==> src/rtl/stopwatch_ctrl_pkg.sv <==
// Shared definitions for the stopwatch controller: state encoding, BCD digit
// limits, default timing and the packed display time layout.
package stopwatch_defs;

  typedef enum logic [1:0] {
    ST_IDLE  = 2'd0,
    ST_RUN   = 2'd1,
    ST_PAUSE = 2'd2,
    ST_LAP   = 2'd3
  } sw_state_e;

  localparam logic [3:0] BCD_LIMIT_UNITS = 4'd9;
  localparam logic [3:0] BCD_LIMIT_TENS6 = 4'd5;

  localparam int DEFAULT_CLK_PER_MS = 50000;
  localparam int DEFAULT_MIN_MAX    = 59;

  typedef struct packed {
    logic [11:0] ms;
    logic [7:0]  sec;
    logic [7:0]  min;
  } sw_time_t;

  // Two-digit BCD image of a binary value (0..99), used for the minute wrap compare.
  function automatic logic [7:0] to_bcd2(input int unsigned v);
    logic [7:0] r;
    r[7:4] = 4'((v / 10) % 10);
    r[3:0] = 4'(v % 10);
    return r;
  endfunction

endpackage

==> src/rtl/stopwatch_ctrl_if.sv <==
// Button/display bundle between the debounced buttons, the controller and the
// 7-segment driver; state_dbg exposes the controller FSM state.
interface stopwatch_ctrl_if;
  import stopwatch_defs::*;

  // Buttons are single-cycle pulses sampled on posedge clk; there is no
  // back-pressure, a pulse is either acted on or ignored in the cycle it is seen.
  logic        btn_start;
  logic        btn_lap;
  logic        btn_clear;
  logic [11:0] disp_ms;
  logic [7:0]  disp_sec;
  logic [7:0]  disp_min;
  logic        running;
  logic        lap_hold;
  logic        tick_1s;
  logic        ovf;
  sw_state_e   state_dbg;

  modport master (
    output btn_start, btn_lap, btn_clear,
    input  disp_ms, disp_sec, disp_min, running, lap_hold, tick_1s, ovf, state_dbg
  );

  modport slave (
    input  btn_start, btn_lap, btn_clear,
    output disp_ms, disp_sec, disp_min, running, lap_hold, tick_1s, ovf, state_dbg
  );

endinterface

==> src/rtl/stopwatch_ctrl_bcd_digit.sv <==
// One BCD digit of the time chain: counts 0..LIMIT on inc, carries out as it
// wraps back to 0; clr has priority over inc.
module bcd_digit
  import stopwatch_defs::*;
#(
  parameter logic [3:0] LIMIT = BCD_LIMIT_UNITS
) (
  input  logic       clk,
  input  logic       reset,
  input  logic       inc,
  input  logic       clr,
  output logic [3:0] value,
  output logic       carry
);

  logic [3:0] value_q;
  logic [3:0] value_d;
  logic       at_limit;

  assign at_limit = (value_q == LIMIT);
  assign carry    = inc && at_limit;
  assign value    = value_q;

  always_comb begin
    value_d = value_q;
    if (clr) begin
      value_d = 4'd0;
    end else if (inc) begin
      value_d = at_limit ? 4'd0 : value_q + 4'd1;
    end
  end

  always_ff @(posedge clk) begin
    if (reset) begin
      value_q <= 4'd0;
    end else begin
      value_q <= value_d;
    end
  end

endmodule

==> src/rtl/stopwatch_ctrl.sv <==
// Stopwatch controller: 1 ms prescaler, run/pause/lap FSM, BCD mm:ss.mmm chain
// with a lap snapshot that freezes the display.
module stopwatch_ctrl
  import stopwatch_defs::*;
#(
  parameter int CLK_PER_MS = DEFAULT_CLK_PER_MS,
  parameter int MIN_MAX    = DEFAULT_MIN_MAX
) (
  input  logic             clk,
  input  logic             reset,
  stopwatch_ctrl_if.slave  sw
);

  localparam int             PW          = (CLK_PER_MS > 2) ? $clog2(CLK_PER_MS) : 1;
  localparam logic [PW-1:0]  PRESC_LAST  = PW'(CLK_PER_MS - 1);
  localparam logic [7:0]     MIN_MAX_BCD = to_bcd2(MIN_MAX);

  sw_state_e     state_q;
  logic [PW-1:0] presc_q;
  logic [PW-1:0] presc_d;
  logic          running_q;
  logic          lap_hold_q;
  logic          tick_1s_q;
  logic          ovf_q;
  sw_time_t      snap_q;
  sw_time_t      live;

  logic          counting;
  logic          ms_tick;
  logic          clear_acc;
  logic          wrap;
  logic          dig_clr;
  logic [6:0]    dig_inc;
  logic [6:0]    dig_carry;
  logic [3:0]    ms0, ms1, ms2, sec0, sec1, min0, min1;

  assign counting  = (state_q == ST_RUN) || (state_q == ST_LAP);
  assign ms_tick   = counting && (presc_q == PRESC_LAST);
  assign clear_acc = (state_q == ST_PAUSE) && sw.btn_clear;

  // Past MIN_MAX:59.999 the whole chain restarts from zero; the min1 carry only
  // matters when MIN_MAX is 99, where the minute digits roll over by themselves.
  assign wrap    = (dig_carry[4] && ({min1, min0} == MIN_MAX_BCD)) || dig_carry[6];
  assign dig_clr = clear_acc || wrap;
  assign dig_inc = {dig_carry[5:0], ms_tick};

  bcd_digit #(.LIMIT(BCD_LIMIT_UNITS)) u_ms0 (
    .clk(clk), .reset(reset), .inc(dig_inc[0]), .clr(dig_clr), .value(ms0), .carry(dig_carry[0])
  );
  bcd_digit #(.LIMIT(BCD_LIMIT_UNITS)) u_ms1 (
    .clk(clk), .reset(reset), .inc(dig_inc[1]), .clr(dig_clr), .value(ms1), .carry(dig_carry[1])
  );
  bcd_digit #(.LIMIT(BCD_LIMIT_UNITS)) u_ms2 (
    .clk(clk), .reset(reset), .inc(dig_inc[2]), .clr(dig_clr), .value(ms2), .carry(dig_carry[2])
  );
  bcd_digit #(.LIMIT(BCD_LIMIT_UNITS)) u_sec0 (
    .clk(clk), .reset(reset), .inc(dig_inc[3]), .clr(dig_clr), .value(sec0), .carry(dig_carry[3])
  );
  bcd_digit #(.LIMIT(BCD_LIMIT_TENS6)) u_sec1 (
    .clk(clk), .reset(reset), .inc(dig_inc[4]), .clr(dig_clr), .value(sec1), .carry(dig_carry[4])
  );
  bcd_digit #(.LIMIT(BCD_LIMIT_UNITS)) u_min0 (
    .clk(clk), .reset(reset), .inc(dig_inc[5]), .clr(dig_clr), .value(min0), .carry(dig_carry[5])
  );
  bcd_digit #(.LIMIT(BCD_LIMIT_UNITS)) u_min1 (
    .clk(clk), .reset(reset), .inc(dig_inc[6]), .clr(dig_clr), .value(min1), .carry(dig_carry[6])
  );

  assign live = {ms2, ms1, ms0, sec1, sec0, min1, min0};

  // Pause keeps the partial millisecond so resuming does not lose time.
  always_comb begin
    presc_d = presc_q;
    if (clear_acc || ms_tick) begin
      presc_d = '0;
    end else if (counting) begin
      presc_d = presc_q + 1'b1;
    end
  end

  always_ff @(posedge clk) begin
    if (reset) begin
      state_q    <= ST_IDLE;
      presc_q    <= '0;
      running_q  <= 1'b0;
      lap_hold_q <= 1'b0;
      tick_1s_q  <= 1'b0;
      ovf_q      <= 1'b0;
      snap_q     <= '0;
    end else begin
      presc_q   <= presc_d;
      tick_1s_q <= dig_carry[2];
      if (clear_acc) begin
        ovf_q <= 1'b0;
      end else if (wrap) begin
        ovf_q <= 1'b1;
      end
      case (state_q)
        ST_IDLE: begin
          if (sw.btn_start) begin
            state_q   <= ST_RUN;
            running_q <= 1'b1;
          end
        end
        ST_RUN: begin
          if (sw.btn_start) begin
            state_q   <= ST_PAUSE;
            running_q <= 1'b0;
          end else if (sw.btn_lap) begin
            state_q    <= ST_LAP;
            lap_hold_q <= 1'b1;
            snap_q     <= live;
          end
        end
        ST_LAP: begin
          if (sw.btn_start) begin
            state_q    <= ST_PAUSE;
            running_q  <= 1'b0;
            lap_hold_q <= 1'b0;
          end else if (sw.btn_lap) begin
            state_q    <= ST_RUN;
            lap_hold_q <= 1'b0;
          end
        end
        ST_PAUSE: begin
          if (sw.btn_clear) begin
            state_q <= ST_IDLE;
            snap_q  <= '0;
          end else if (sw.btn_start) begin
            state_q   <= ST_RUN;
            running_q <= 1'b1;
          end
        end
      endcase
    end
  end

  assign sw.disp_ms   = lap_hold_q ? snap_q.ms  : live.ms;
  assign sw.disp_sec  = lap_hold_q ? snap_q.sec : live.sec;
  assign sw.disp_min  = lap_hold_q ? snap_q.min : live.min;
  assign sw.running   = running_q;
  assign sw.lap_hold  = lap_hold_q;
  assign sw.tick_1s   = tick_1s_q;
  assign sw.ovf       = ovf_q;
  assign sw.state_dbg = state_q;

endmodule

==> src/flat_wrapper.sv <==
// flat-port wrapper written by rule: the top's interface ports become plain ports
module stopwatch_ctrl_flat import stopwatch_defs::*;
#(
  parameter int CLK_PER_MS = DEFAULT_CLK_PER_MS,
  parameter int MIN_MAX    = DEFAULT_MIN_MAX
)
  (clk, reset, sw_btn_start, sw_btn_lap, sw_btn_clear, sw_disp_ms, sw_disp_sec, sw_disp_min, sw_running, sw_lap_hold, sw_tick_1s, sw_ovf, sw_state_dbg);
  stopwatch_ctrl_if sw_i ();
  input  logic clk;
  input  logic reset;
  input wire logic [$bits(sw_i.btn_start)-1:0] sw_btn_start;
  input wire logic [$bits(sw_i.btn_lap)-1:0] sw_btn_lap;
  input wire logic [$bits(sw_i.btn_clear)-1:0] sw_btn_clear;
  output wire logic [$bits(sw_i.disp_ms)-1:0] sw_disp_ms;
  output wire logic [$bits(sw_i.disp_sec)-1:0] sw_disp_sec;
  output wire logic [$bits(sw_i.disp_min)-1:0] sw_disp_min;
  output wire logic [$bits(sw_i.running)-1:0] sw_running;
  output wire logic [$bits(sw_i.lap_hold)-1:0] sw_lap_hold;
  output wire logic [$bits(sw_i.tick_1s)-1:0] sw_tick_1s;
  output wire logic [$bits(sw_i.ovf)-1:0] sw_ovf;
  output wire logic [$bits(sw_i.state_dbg)-1:0] sw_state_dbg;
  assign sw_i.btn_start = sw_btn_start;
  assign sw_i.btn_lap = sw_btn_lap;
  assign sw_i.btn_clear = sw_btn_clear;
  assign sw_disp_ms = sw_i.disp_ms;
  assign sw_disp_sec = sw_i.disp_sec;
  assign sw_disp_min = sw_i.disp_min;
  assign sw_running = sw_i.running;
  assign sw_lap_hold = sw_i.lap_hold;
  assign sw_tick_1s = sw_i.tick_1s;
  assign sw_ovf = sw_i.ovf;
  assign sw_state_dbg = sw_i.state_dbg;
  stopwatch_ctrl #(.CLK_PER_MS(CLK_PER_MS), .MIN_MAX(MIN_MAX)) u_core (.clk(clk), .reset(reset), .sw(sw_i));
endmodule
==> config.mk <==
export PLATFORM = asap7
export DESIGN_NAME = stopwatch_ctrl_flat
export DESIGN_NICKNAME = d
export VERILOG_FILES = /design/src/rtl/stopwatch_ctrl_pkg.sv /design/src/rtl/stopwatch_ctrl_if.sv /design/src/rtl/stopwatch_ctrl_bcd_digit.sv /design/src/rtl/stopwatch_ctrl.sv /design/src/flat_wrapper.sv
export SDC_FILE = /design/constraint.sdc
export NUM_CORES = 1
export LEC_CHECK = 0
export BUFFER_PORTS_ARGS = -buffer_cell BUFx2_ASAP7_75t_R
export CORE_MARGIN = 1
export CORE_UTILIZATION = 57
export CORNER = TC
export DETAILED_ROUTE_END_ITERATION = 10
export PLACE_DENSITY = 0.84
export SLEW_MARGIN = 30
export SYNTH_ARGS = -nofsm -noshare
export SYNTH_HDL_FRONTEND = slang
export SYNTH_SLANG_ARGS = --single-unit
==> constraint.sdc <==
# times in ps, capacitances in fF
create_clock -name clk -period 410 [get_ports clk]
set_clock_uncertainty 5 [all_clocks]
set_input_delay 61.5 -clock clk [delete_from_list [all_inputs] [get_ports clk]]
set_output_delay 61.5 -clock clk [all_outputs]
set_load 10 [all_outputs]
# == Word-level counts from Yosys, hierarchy flattened ==
# Cells that the tools add are included.
# op_classes
n_eq_ne,19
add_sub_neg,8
reduce_logical,25
n_mux,30
# op_table
cell,n
28-bit 2-to-1 mux,3
28-bit one-hot mux with 2 select lines,1
"4-bit by 1-bit adder with 4-bit output, second input constant",7
4-bit 2-to-1 mux,7
"4-bit equality test, second input constant",6
"16-bit by 1-bit adder with 16-bit output, second input constant",1
"16-bit equality test, second input constant",1
8-bit 2-to-1 mux,2
12-bit 2-to-1 mux,1
2-bit 2-to-1 mux,6
1-bit logical AND,10
"8-bit by 7-bit equality test with 1-bit output, second input constant",1
"2-bit != test, second input constant",4
2-bit one-hot mux with 4 select lines,1
4-bit AND reduction,2
2-bit OR reduction,4
1-bit 2-to-1 mux,7
"3-bit != test, second input constant",2
"2-bit equality test, second input constant",2
"4-bit by 3-bit equality test with 1-bit output, second input constant",1
1-bit logical OR,4
2-bit AND reduction,2
2-bit nonzero test,2
1-bit one-hot mux with 3 select lines,1
other kinds (4),4
# word_totals
ff_bits,78
in_bits,5
out_inout_bits,34

# == Logic depth before layout (Yosys ltp) ==
# Gate-level depths: netlist (run 1).
# logic_depth
depth_word,13
depth_mapped,8
mapped_depth_nobuf,6

# == Cells and area by module ==
# A second synthesis (run 1) with hierarchy kept.
# unflattened
cells_unflattened,488
hier_area_um2,61.703
# modules_own_cells
module,area_per_inst_um2,cells_each,seq_area_each_um2,n_inst
stopwatch_ctrl,38.010,304,14.580,1
bcd_digit (u_core.u_min0 ...),3.383,27,1.166,6
bcd_digit (u_core.u_sec1),3.397,22,1.166,1

# == Worst setup path before layout (run 1) ==
# OpenSTA, ideal clock, no wires.
# synth_path
kind,reg-to-reg
start,register u_core.presc_q[1]
end,"register u_core.u_min1.value_q[1], in the netlist u_core.u_min1.value[1]"
path_buffers,1
setup_ps,17.9
arrival_ps,301.3
stages_incl_launch_ff,8
setup_slack_ps,85.8
cell_sequence,DFFHQNx1 > OR5x1 > INVx1 > AND4x2 > BUFx3 > AND5x1 > AND3x1 > OA21x2
# synth_via
elab_chain_len,12
# synth_lines
item,line_no,rtl
from (decl),stopwatch_ctrl.sv:19,logic [PW-1:0] presc_q;
from (signal assigned),stopwatch_ctrl.sv:91,presc_q <= presc_d;
16-bit equality test *,stopwatch_ctrl.sv:38,assign ms_tick = counting && (presc_q == PRESC_LAST);
1-bit logical AND *,stopwatch_ctrl.sv:38,
1-bit logical AND * (5 in a row),stopwatch_ctrl_bcd_digit.sv:21,assign carry = inc && at_limit;
1-bit logical AND (2 in a row),stopwatch_ctrl_bcd_digit.sv:21,
1-bit logical OR,stopwatch_ctrl.sv:43,"assign wrap = (dig_carry[4] && ({min1, min0} == MIN_MAX_BCD)) || dig_carry[6];"
1-bit logical OR,stopwatch_ctrl.sv:44,assign dig_clr = clear_acc || wrap;
2-bit OR reduction (no source line),--,
to (signal assigned),stopwatch_ctrl_bcd_digit.sv:37,value_q <= value_d;
to (decl),stopwatch_ctrl_bcd_digit.sv:16,logic [3:0] value_q;
# Mark *: on every way between the ends. The rest lies on a longest branch, timed or not.
# A chain may end at the register's enable or synchronous reset.

# == Final worst setup path (run 1) ==
# layout_path
start,"register u_core.lap_hold_q, in the netlist u_core.sw.lap_hold"
end,output port sw_disp_ms[11]
# layout_via
elab_chain_len,1
# layout_lines
item,line_no,rtl
from (decl),stopwatch_ctrl.sv:22,logic lap_hold_q;
from (signal assigned),stopwatch_ctrl.sv:86,lap_hold_q <= 1'b0;
from (signal assigned),stopwatch_ctrl.sv:111,lap_hold_q <= 1'b1;
from (signal assigned),stopwatch_ctrl.sv:119,lap_hold_q <= 1'b0;
12-bit 2-to-1 mux,stopwatch_ctrl.sv:138,assign sw.disp_ms = lap_hold_q ? snap_q.ms : live.ms;
to (decl),flat_wrapper.sv:14,output wire logic [$bits(sw_i.disp_ms)-1:0] sw_disp_ms;
# Every way passes these cells.

==> flow_summary.ini, run 1 <==
[synthesis]
synth_xor_area_frac = 0.0418
synth-simple-area-share = 0.333
synth_top_area_share = 0.369
syn-cell-area_um2 = 61.7
netlist_instances = 506
synthAdderAreaFrac = 0
syn_area_per_cell_um2 = 0.122
synth_comb_area_leader = simple AND/OR/NAND/NOR gates
ys_top_cells_by_area = DFFHQNx1, OA21x2, NAND2x1
syn_nets = 511
yosys_warnings = 1
synth-compound-area-share = 0.184
yosysSeqAreaShare = 0.369
ys_types = 24
synth_largest_area_cell = DFFHQNx1
ys_ff_latch = 78

[drt]
m3_wirelength_um = 532
wl_m2_um = 421
wirelength_um = 1100
drcViolationCount = 0
first_iter_violations = 104
dr_wl_m4_um = 115
vias = 4378
drtPass1Iterations = 3
ant_nets = 0
viasPerCell = 7.19
avgRoutedWirePerCell_um = 1.80

[clock_network]
cts_buffer_depth = 2
cts_tree = done
cts_buffers = 9
ctsRootBufferMaster = BUFx2
clock_sinks = 78
clock_latency_ps = 65
htree_levels = 3
clk_pin_slew_ps = 36

[die]
boundaryPins = 39
fp-row-count = 38
core_um2 = 106
die_h_um = 12.4
start_util = 0.580
die_area_um2 = 154
die_x_um = 12.4

[grt]
overflow = 0
track_usage = 0.0924
grt_use_m2 = 0.216
grt_max_degree = 42
grt_pass1_wl_um = 1860
grt-busiest-layer = M2
grt_pass1_vias = 4151
use_m3 = 0.183
grt_util_m4 = 0.0255

[pwr]
peakVddDrop_mv = 2.82
p_seq_frac = 0.528
power.internal_mw = 0.308
swShare = 0.285
power.switching_mw = 0.123
combinationalPowerShare = 0.146
pwr-share-clk = 0.327
leakage_nw = 66.4
power.density_nw_per_um2 = 6480
power_mw = 0.431

[timing]
fin_ws_ps = 10.6
worst_pin_slew_ps = 212
setup_violations = 0
fin_crit_sh = 0.974
grt_setup_unrepaired = false
slew_viol_final = 0
maxSlewHeadroom = 0.336
fmax_mhz = 2500
finalCriticalPeriod_ps = 399
hold-worst-slack_ps = 21.6
finalSetupTns_ps = 0
hold_viol = 0

[critical_path]
cp-start-kind = flop
reg2reg_slack_ps = 53
critPathMaxFanout = 41
reg2reg_depth = 5
timing.rr.end = u_core.u_ms1.value[2]
timing.rr.start = u_core.presc_q[0]
cp.required_ps = 344
worstPathArrival_ps = 333
critPathKind = reg2out
crit_path_end_kind = output pin
cp-endpoint = sw_disp_ms[11]
cp-startpoint = u_core.sw.lap_hold

[layout]
fin_nets = 533
final_common_cell = DFFHQNx1
layoutNonFillerInstCount = 609
final_area_um2 = 66.5
final_cell_mix = DFFHQNx1, OA21x2, BUFx2
syn2layout_area_growth_pct = 7.77
antennaDiodeCount = 0
num-fill-cells = 588
drive_above_1_share = 0.340
fin_util = 0.625

[worst_hold_path]
hp-start = sw_btn_start
hold_class = in2reg

[outcome]
status = complete, no violations

[placed_design]
dp_hpwl_um = 770
dp_slack_ps = 59.4
dpl_cell_area_um2 = 64.8
port_buffers = 38
dpl.cell_count = 593
gp_congestion = 0.564

[run]
cap_violations = 0
-- sequential cells by signal, indices dropped and copies added, names as in the netlist --
register and count:
u_core.sw.lap_hold 1, u_core.u_min0.value 4, u_core.u_ms2.value 4, u_core.sw.running 1, u_core.sw.ovf 1, u_core.sw.tick_1s 1
u_core.u_min1.value 4, u_core.snap_q 28, u_core.u_sec1.value 4, u_core.sw.state_dbg 2, u_core.u_sec0.value 4, u_core.u_ms0.value 4
u_core.presc_q 16, u_core.u_ms1.value 4
-- metal layers --
layer,share of wire,vias up
M2,0.38,2351
M4,0.10,28
M5,0.025,0
M7,0,-
M3,0.49,241
M6,0,0
M1,-,1758
-- how the worst min path moves through the flow --
stage	to	cells past startpoint
global route	u_core.sw.lap_hold	3
floorplan	u_core.presc_q[2]	2
finish	u_core.sw.lap_hold	3
detailed placement	u_core.presc_q[3]	2
global placement	u_core.presc_q[2]	2
CTS	u_core.sw.lap_hold	3
-- cell type report --
cell class                      count  area (um2)  share of cell area
Timing Repair Buffer               45        3.44              0.0517
Inverter                           44        1.94              0.0292
Sequential cell                    78        22.8               0.342
Clock buffer                       15        1.57              0.0237
Clock inverter                      1      0.0729             0.00110
Tap cell                           76        2.22              0.0333
Multi-Input combinational cell    350        34.5               0.519
-- power by group through the flow --
stage	combinational (mW)	sequential, mW	clock (mW)
after floorplan	0.0536	0.237	0
after CTS	0.0631	0.227	0.142
final	0.0628	0.227	0.141
after detailed placement	0.0629	0.238	0
after global routing	0.0651	0.227	0.149
after global placement	0.0626	0.238	0
-- kinds of logic (layout without fill, tap and decap cells) --
kind of cell           after synthesis  in the layout
buffers and inverters               78            105
flip-flops                          78             78
XOR/XNOR                            16             16
AND/OR/NAND/NOR                    227            227
AO/OA/AOI/OAI                      107            107
-- synthesized netlist by cell type, drive strengths merged --
cell and instances:
AND5 7, OA21 65, OR4 15, OR2 5, AOI21 13, NAND2 43
OAI21 9, XNOR2 13, OR5 3, INV 44, BUF 34, NOR2 43
OR3 41, XOR2 3, OA31 2, AND2 25, OA211 5, DFFHQN 78
AND3 33, AO21 13, AND4 12
-- worst max-delay path, cell delays in order (launching register included) --
cell,delay (ps)
DFFHQNx2,78
INVx2,37
BUFx6f,40
NAND2x1,26
OA21x2,25
BUFx2,37
-- timing repair --
action / 4_1_cts / 5_1_grt
hold buffers: 0 / 0
setup buffers: 0 / 0
gates resized for setup: 0 / 1
setup endpoints to repair: 0 / 15
(Power assumes the default switching activity.)
==> inputs of run 2 (changes only) <==
- CORE_UTILIZATION: 57 -> 48
- PLACE_DENSITY: 0.84 -> 0.74
==> run 2 against run 1 <==
  * Via count rose by 1.7%
  * Clock-buffer cell count unchanged
  * Non-clock buffer count increased by 2
  * Combinational power is essentially flat
  * Largest cell class unchanged
  * Register-to-register slack improved by 2 ps
  * Die area grew 16%
  * Hold slack better by 5.6 ps
  * Critical path depth is the same
  * Flip-flop and latch count unchanged
  * Sequential share of layout area shrank 0.16 points
  * Clock power about the same
  * Final area rose by 0.39%
==> flow_summary.ini, run 2 (same netlist as run 1, synthesis figures left out) <==
[placed_design]
port_buffers = 38
dp_hpwl_um = 786
gp_congestion = 0.556
dpl.cell_count = 601
dpl_cell_area_um2 = 65.2

[critical_path]
worstPathBufferInverterCount = 3
cp-start-kind = flop
crit_slowest_cell = DFFHQNx1
critPathMaxFanout = 50
cp.required_ps = 344
worstPathArrival_ps = 315
crit_path_end_kind = output pin
critPathKind = reg2out
cpPeakStageDelay_ps = 76
crit_chain = INVx2 -> BUFx6f -> NAND2x1 -> OA21x2 -> BUFx2
reg2reg_slack_ps = 55
crit_family = buffers and inverters

[layout]
fin_nets = 535
antennaDiodeCount = 0
drive_above_1_share = 0.339
final_cell_mix = DFFHQNx1, OA21x2, INVx1, NAND2x1, NOR2x1
final_common_cell = DFFHQNx1
regMostFlops = u_core.snap_q
syn2layout_area_growth_pct = 8.20
reg_top3 = u_core.snap_q x28, u_core.presc_q x16
largest_reg_flops = 28
layoutNonFillerInstCount = 616
final_area_um2 = 66.8

[drt]
drcViolationCount = 0
first_iter_violations = 83
viasPerCell = 7.23
avgRoutedWirePerCell_um = 1.82
drtPass1Iterations = 4
vias = 4454
wirelength_um = 1120
m3_wirelength_um = 546
ant_nets = 0
wl_m2_um = 458
dr_wl_m4_um = 80

[clock_network]
ctsRootBufferMaster = BUFx4
cts_tree = done
cts.repair_timing.setup_buffer_count = 0
hold_buffers = 0
cts_resized = 0
clk_pin_slew_ps = 22
clock_latency_ps = 64
cts_buffer_depth = 2
htree_levels = 3
clock_sinks = 78
cts_buffers = 9

[die]
die_x_um = 13.3
fp-row-count = 41
die_area_um2 = 178
core_um2 = 125
boundaryPins = 39
start_util = 0.494
die_h_um = 13.3

[grt]
overflow = 0
grt_max_degree = 51
grt_pass1_vias = 4029
track_usage = 0.0786
grt_pass1_wl_um = 1830

[timing]
finalCriticalPeriod_ps = 381
hold_viol = 0
hold-worst-slack_ps = 27.2
finalSetupTns_ps = 0
fmax_mhz = 2620
slew_viol_final = 0
fin_crit_sh = 0.930
setup_violations = 0
worst_pin_slew_ps = 133
grt_setup_unrepaired = false
maxSlewHeadroom = 0.585

[pwr]
peakVddDrop_mv = 2.66
leakage_nw = 66.7
power.density_nw_per_um2 = 6440

[run]
cap_violations = 0

[outcome]
status = complete, no violations

[worst_hold_path]
hold_class = in2reg
run 2: per-stage QoR:
| step | power, mW | utilization | worst slack (ps) |
|---|---|---|---|
| 2_1_floorplan | 0.291 | - | 85.8 |
| 3_3_place_gp | 0.301 | 0.522 | 65.0 |
| 3_5_place_dp | 0.301 | 0.522 | 57.7 |
| 4_1_cts | 0.432 | 0.534 | 39.0 |
| 5_1_grt | 0.442 | 0.534 | 16.6 |
| 6_report | 0.430 | 0.534 | 28.5 |
run 2: metal layers:
layer,global-route usage,up-vias,share of wire
M1,-,1760,-
M5,0.0290,4,0.031
M4,0.0226,45,0.071
M6,0,0,0.00089
M7,0,-,0
M3,0.155,231,0.49
M2,0.178,2414,0.41
run 2: tightest hold or removal path, stage by stage:
cell	delay, ps
BUFx2	20
AO21x1	18
AOI21x1	9
run 2: final cells by class:
type | count | area [um2]
tap | 82 | 2.39
sequential | 78 | 22.7
inverter | 44 | 1.94
multi-input combinational | 350 | 34.5
timing repair buffer | 47 | 3.62
clock buffer | 15 | 1.57
fill | 637 | 58.2
run 2: final timing paths:
check / from / end / cells after the start
min: sw_btn_start / u_core.sw.lap_hold / 3
max reg2reg: u_core.presc_q[0] / u_core.u_sec0.value[0] / 5
min reg2reg: u_core.presc_q[3] / u_core.presc_q[3] / 2
max: u_core.sw.lap_hold / sw_disp_min[4] / 5
run 2: report_power, final:
| group | internal [mW] | total [mW] | switching (mW) |
|---|---|---|---|
| clock network | 0.0656 | 0.139 | 0.0737 |
| registers | 0.226 | 0.228 | 0.00196 |
| logic | 0.0183 | 0.0628 | 0.0445 |
| total | 0.310 | 0.430 | 0.120 |
==> inputs of run 3 (changes only) <==
- CORE_UTILIZATION: 48 -> 58
- PLACE_DENSITY: 0.74 -> 0.85
- SYNTH_HIERARCHICAL: default -> 1
- SYNTH_MINIMUM_KEEP_SIZE: default -> 0
==> run 3 against run 2 <==
  * The run now ends with negative setup slack unresolved
  * Global-route usage is 1.2 points higher
  * Flip-flop and latch count unchanged
  * Via count decreased by 1.2%
  * Critical path depth is 17 higher
  * Die area decreased by 15%
  * Hold slack lost 6.4 ps
  * Setup slack got worse by 300 ps
  * Synthesized area unchanged
  * Synthesized cell count is 3.6% lower
  * Routed wire length decreased by 2.0%
  * Critical endpoint is now u_core/u_min1/value[0]
  * Largest cell class unchanged
==> flow_summary.ini, run 3 <==
[die]
boundaryPins = 39
die_x_um = 12.3
core_um2 = 102
die_h_um = 12.3
start_util = 0.602
fp-row-count = 37
die_area_um2 = 152

[timing]
grt_setup_unrepaired = true
fmax_mhz = 1470
maxSlewHeadroom = 0.359
setup_violations = 30
fin_crit_sh = 1.66
slew_viol_final = 0
worst_pin_slew_ps = 205
fin_ws_ps = -272
hold-worst-slack_ps = 20.8
finalSetupTns_ps = -7430
hold_viol = 0
finalCriticalPeriod_ps = 682

[clock_network]
cts_tree = done
ctsRootBufferMaster = BUFx2
clock_sinks = 78
clk_pin_slew_ps = 38
cts_buffer_depth = 2
clock_latency_ps = 66
cts_buffers = 9
htree_levels = 3

[layout]
fin_nets = 583
final_cell_mix = DFFHQNx1, BUFx3, INVx1, BUFx2, AO21x1
drive_above_1_share = 0.455
layoutNonFillerInstCount = 657
final_common_cell = DFFHQNx1
final_area_um2 = 72.6
syn2layout_area_growth_pct = 17.7
largest_reg_flops = 28
regMostFlops = u_core/snap_q
reg_top3 = u_core/snap_q x28, u_core/presc_q x16
fin_util = 0.708
antennaDiodeCount = 0

[pwr]
leakage_nw = 81.2
power.density_nw_per_um2 = 5510
peakVddDrop_mv = 2.61

[drt]
ant_nets = 0
vias = 4399
avgRoutedWirePerCell_um = 1.67
viasPerCell = 6.70
first_iter_violations = 85
drcViolationCount = 0
drtPass1Iterations = 3
wirelength_um = 1100

[grt]
grt_pass1_vias = 4102
track_usage = 0.0907
grt_max_degree = 31
grt_pass1_wl_um = 1820
overflow = 0

[critical_path]
cp.required_ps = 471
crit_path_end_kind = flop
worstPathArrival_ps = 743
critPathMaxFanout = 5
cp-start-kind = flop
critPathKind = reg2reg

[synthesis]
syn_area_per_cell_um2 = 0.126
ys_ff_latch = 78
ys_top_cells_by_count = DFFHQNx1, INVx1, NOR2x1
synth_top_area_share = 0.369
ys_types = 36
syn_nets = 493
yosys_warnings = 40
synth_largest_area_cell = DFFHQNx1
yosysMostFrequentCell = DFFHQNx1
ys.flop_type = DFFHQNx1
ys_top_cells_by_area = DFFHQNx1, OAI22x1, NOR2x1
yosysSeqAreaShare = 0.369
syn-cell-area_um2 = 61.7
async_reset_ff_frac = 0
netlist_instances = 488

[placed_design]
port_buffers = 38
gp_congestion = 0.551
dpl_cell_area_um2 = 69.5
dp_hpwl_um = 798
dpl.cell_count = 628

[worst_hold_path]
hold_class = in2reg

[outcome]
violations = negative setup slack
status = finished, violations left

[run]
cap_violations = 0
-- run 3: changes by cell type in the layout (fill, tap and decap cells not counted), moves of 9 or more --
cell,change
OAI22x1,+28
AND3x1,-24
INVx4,+15
NAND2x1,-23
XNOR2x2,-9
OR3x1,-30
AND3x2,+11
INVx1,+11
BUFx3,+51
AND4x2,+10
OA21x2,-39
BUFx4,-9
AO21x1,+24
-- run 3: where the power goes --
| part | leakage [nW] | switching, mW | internal (mW) |
|---|---|---|---|
| Clock | 1.85 | 0.0771 | 0.0609 |
| Sequential | 17.1 | 0.00288 | 0.225 |
| Combinational | 62.3 | 0.0233 | 0.0108 |
| Total | 81.2 | 0.103 | 0.297 |
-- run 3: per-layer routing --
metal	up-vias	GRT usage	wire length, um
M2	2377	0.202	438
M1	1811	-	-
M3	185	0.186	562
M4	26	0.0262	72
M7	-	0	0
M6	0	0	0
M5	0	0.0268	25
-- run 3: per-stage QoR --
stage	setup slack, ps	power, mW
final	-272	0.400
after floorplan	-370	0.266
after detailed placement	-285	0.271
after global placement	-277	0.271
after global routing	-283	0.408
after CTS	-265	0.400
-- run 3: layout make-up --
class / instances / area, um2
Fill cell: 516 / 29.9
Clock inverter: 1 / 0.0729
Sequential cell: 78 / 22.8
Inverter: 75 / 4.02
Tap cell: 74 / 2.16
Multi-Input combinational cell: 310 / 33.1
Clock buffer: 15 / 1.53
Timing Repair Buffer: 104 / 8.95
-- run 3: path summary, 6_finish.rpt --
path	start	end	slack [ps]	cells past startpoint
max	u_core/presc_q[9]	u_core/u_min1/value[0]	-272	22
min	sw_btn_start	u_core/sw.state_dbg[1]	21	3
max reg2reg	u_core/presc_q[9]	u_core/u_min1/value[0]	-272	22
min reg2reg	u_core/sw.ovf	u_core/sw.ovf	63	2
-- run 3: cell families (layout without fill, tap and decap cells) --
| logic type | after synthesis | in the layout | share of synthesized area |
|---|---|---|---|
| xor+xnor | 7 | 7 | 0.0182 |
| simple gates | 183 | 184 | 0.293 |
| flops | 78 | 78 | 0.369 |
| buf+inv | 101 | 195 | 0.106 |
| compound gates | 119 | 119 | 0.215 |
-- run 3: timing repair --
| action | in CTS | in global routing |
|---|---|---|
| gates resized for setup | 6 | 3 |
| endpoints found under the setup margin | 30 | 30 |
| cloned | 1 | 0 |
| hold buffers | 0 | 0 |
| pin swaps | 9 | 1 |
| setup buffers | 8 | 5 |
-- run 3: worst max-delay path, cell delays in order (launching register included) --
cell and delay (ps):
DFFHQNx1 59, OR2x2 26, OR5x1 41, OR5x2 56, INVx4 11, AND2x4 19
AND4x2 35, AND2x4 21, AND4x2 35, AND2x4 20, AND4x2 36, AND2x4 21
AND4x2 35, AND5x2 35, AND2x4 21, AND4x2 35, AND2x4 21, AND4x2 31
AO21x2 23, OR2x6 30, NOR2x2 18, OA21x2 25, OA21x2 18
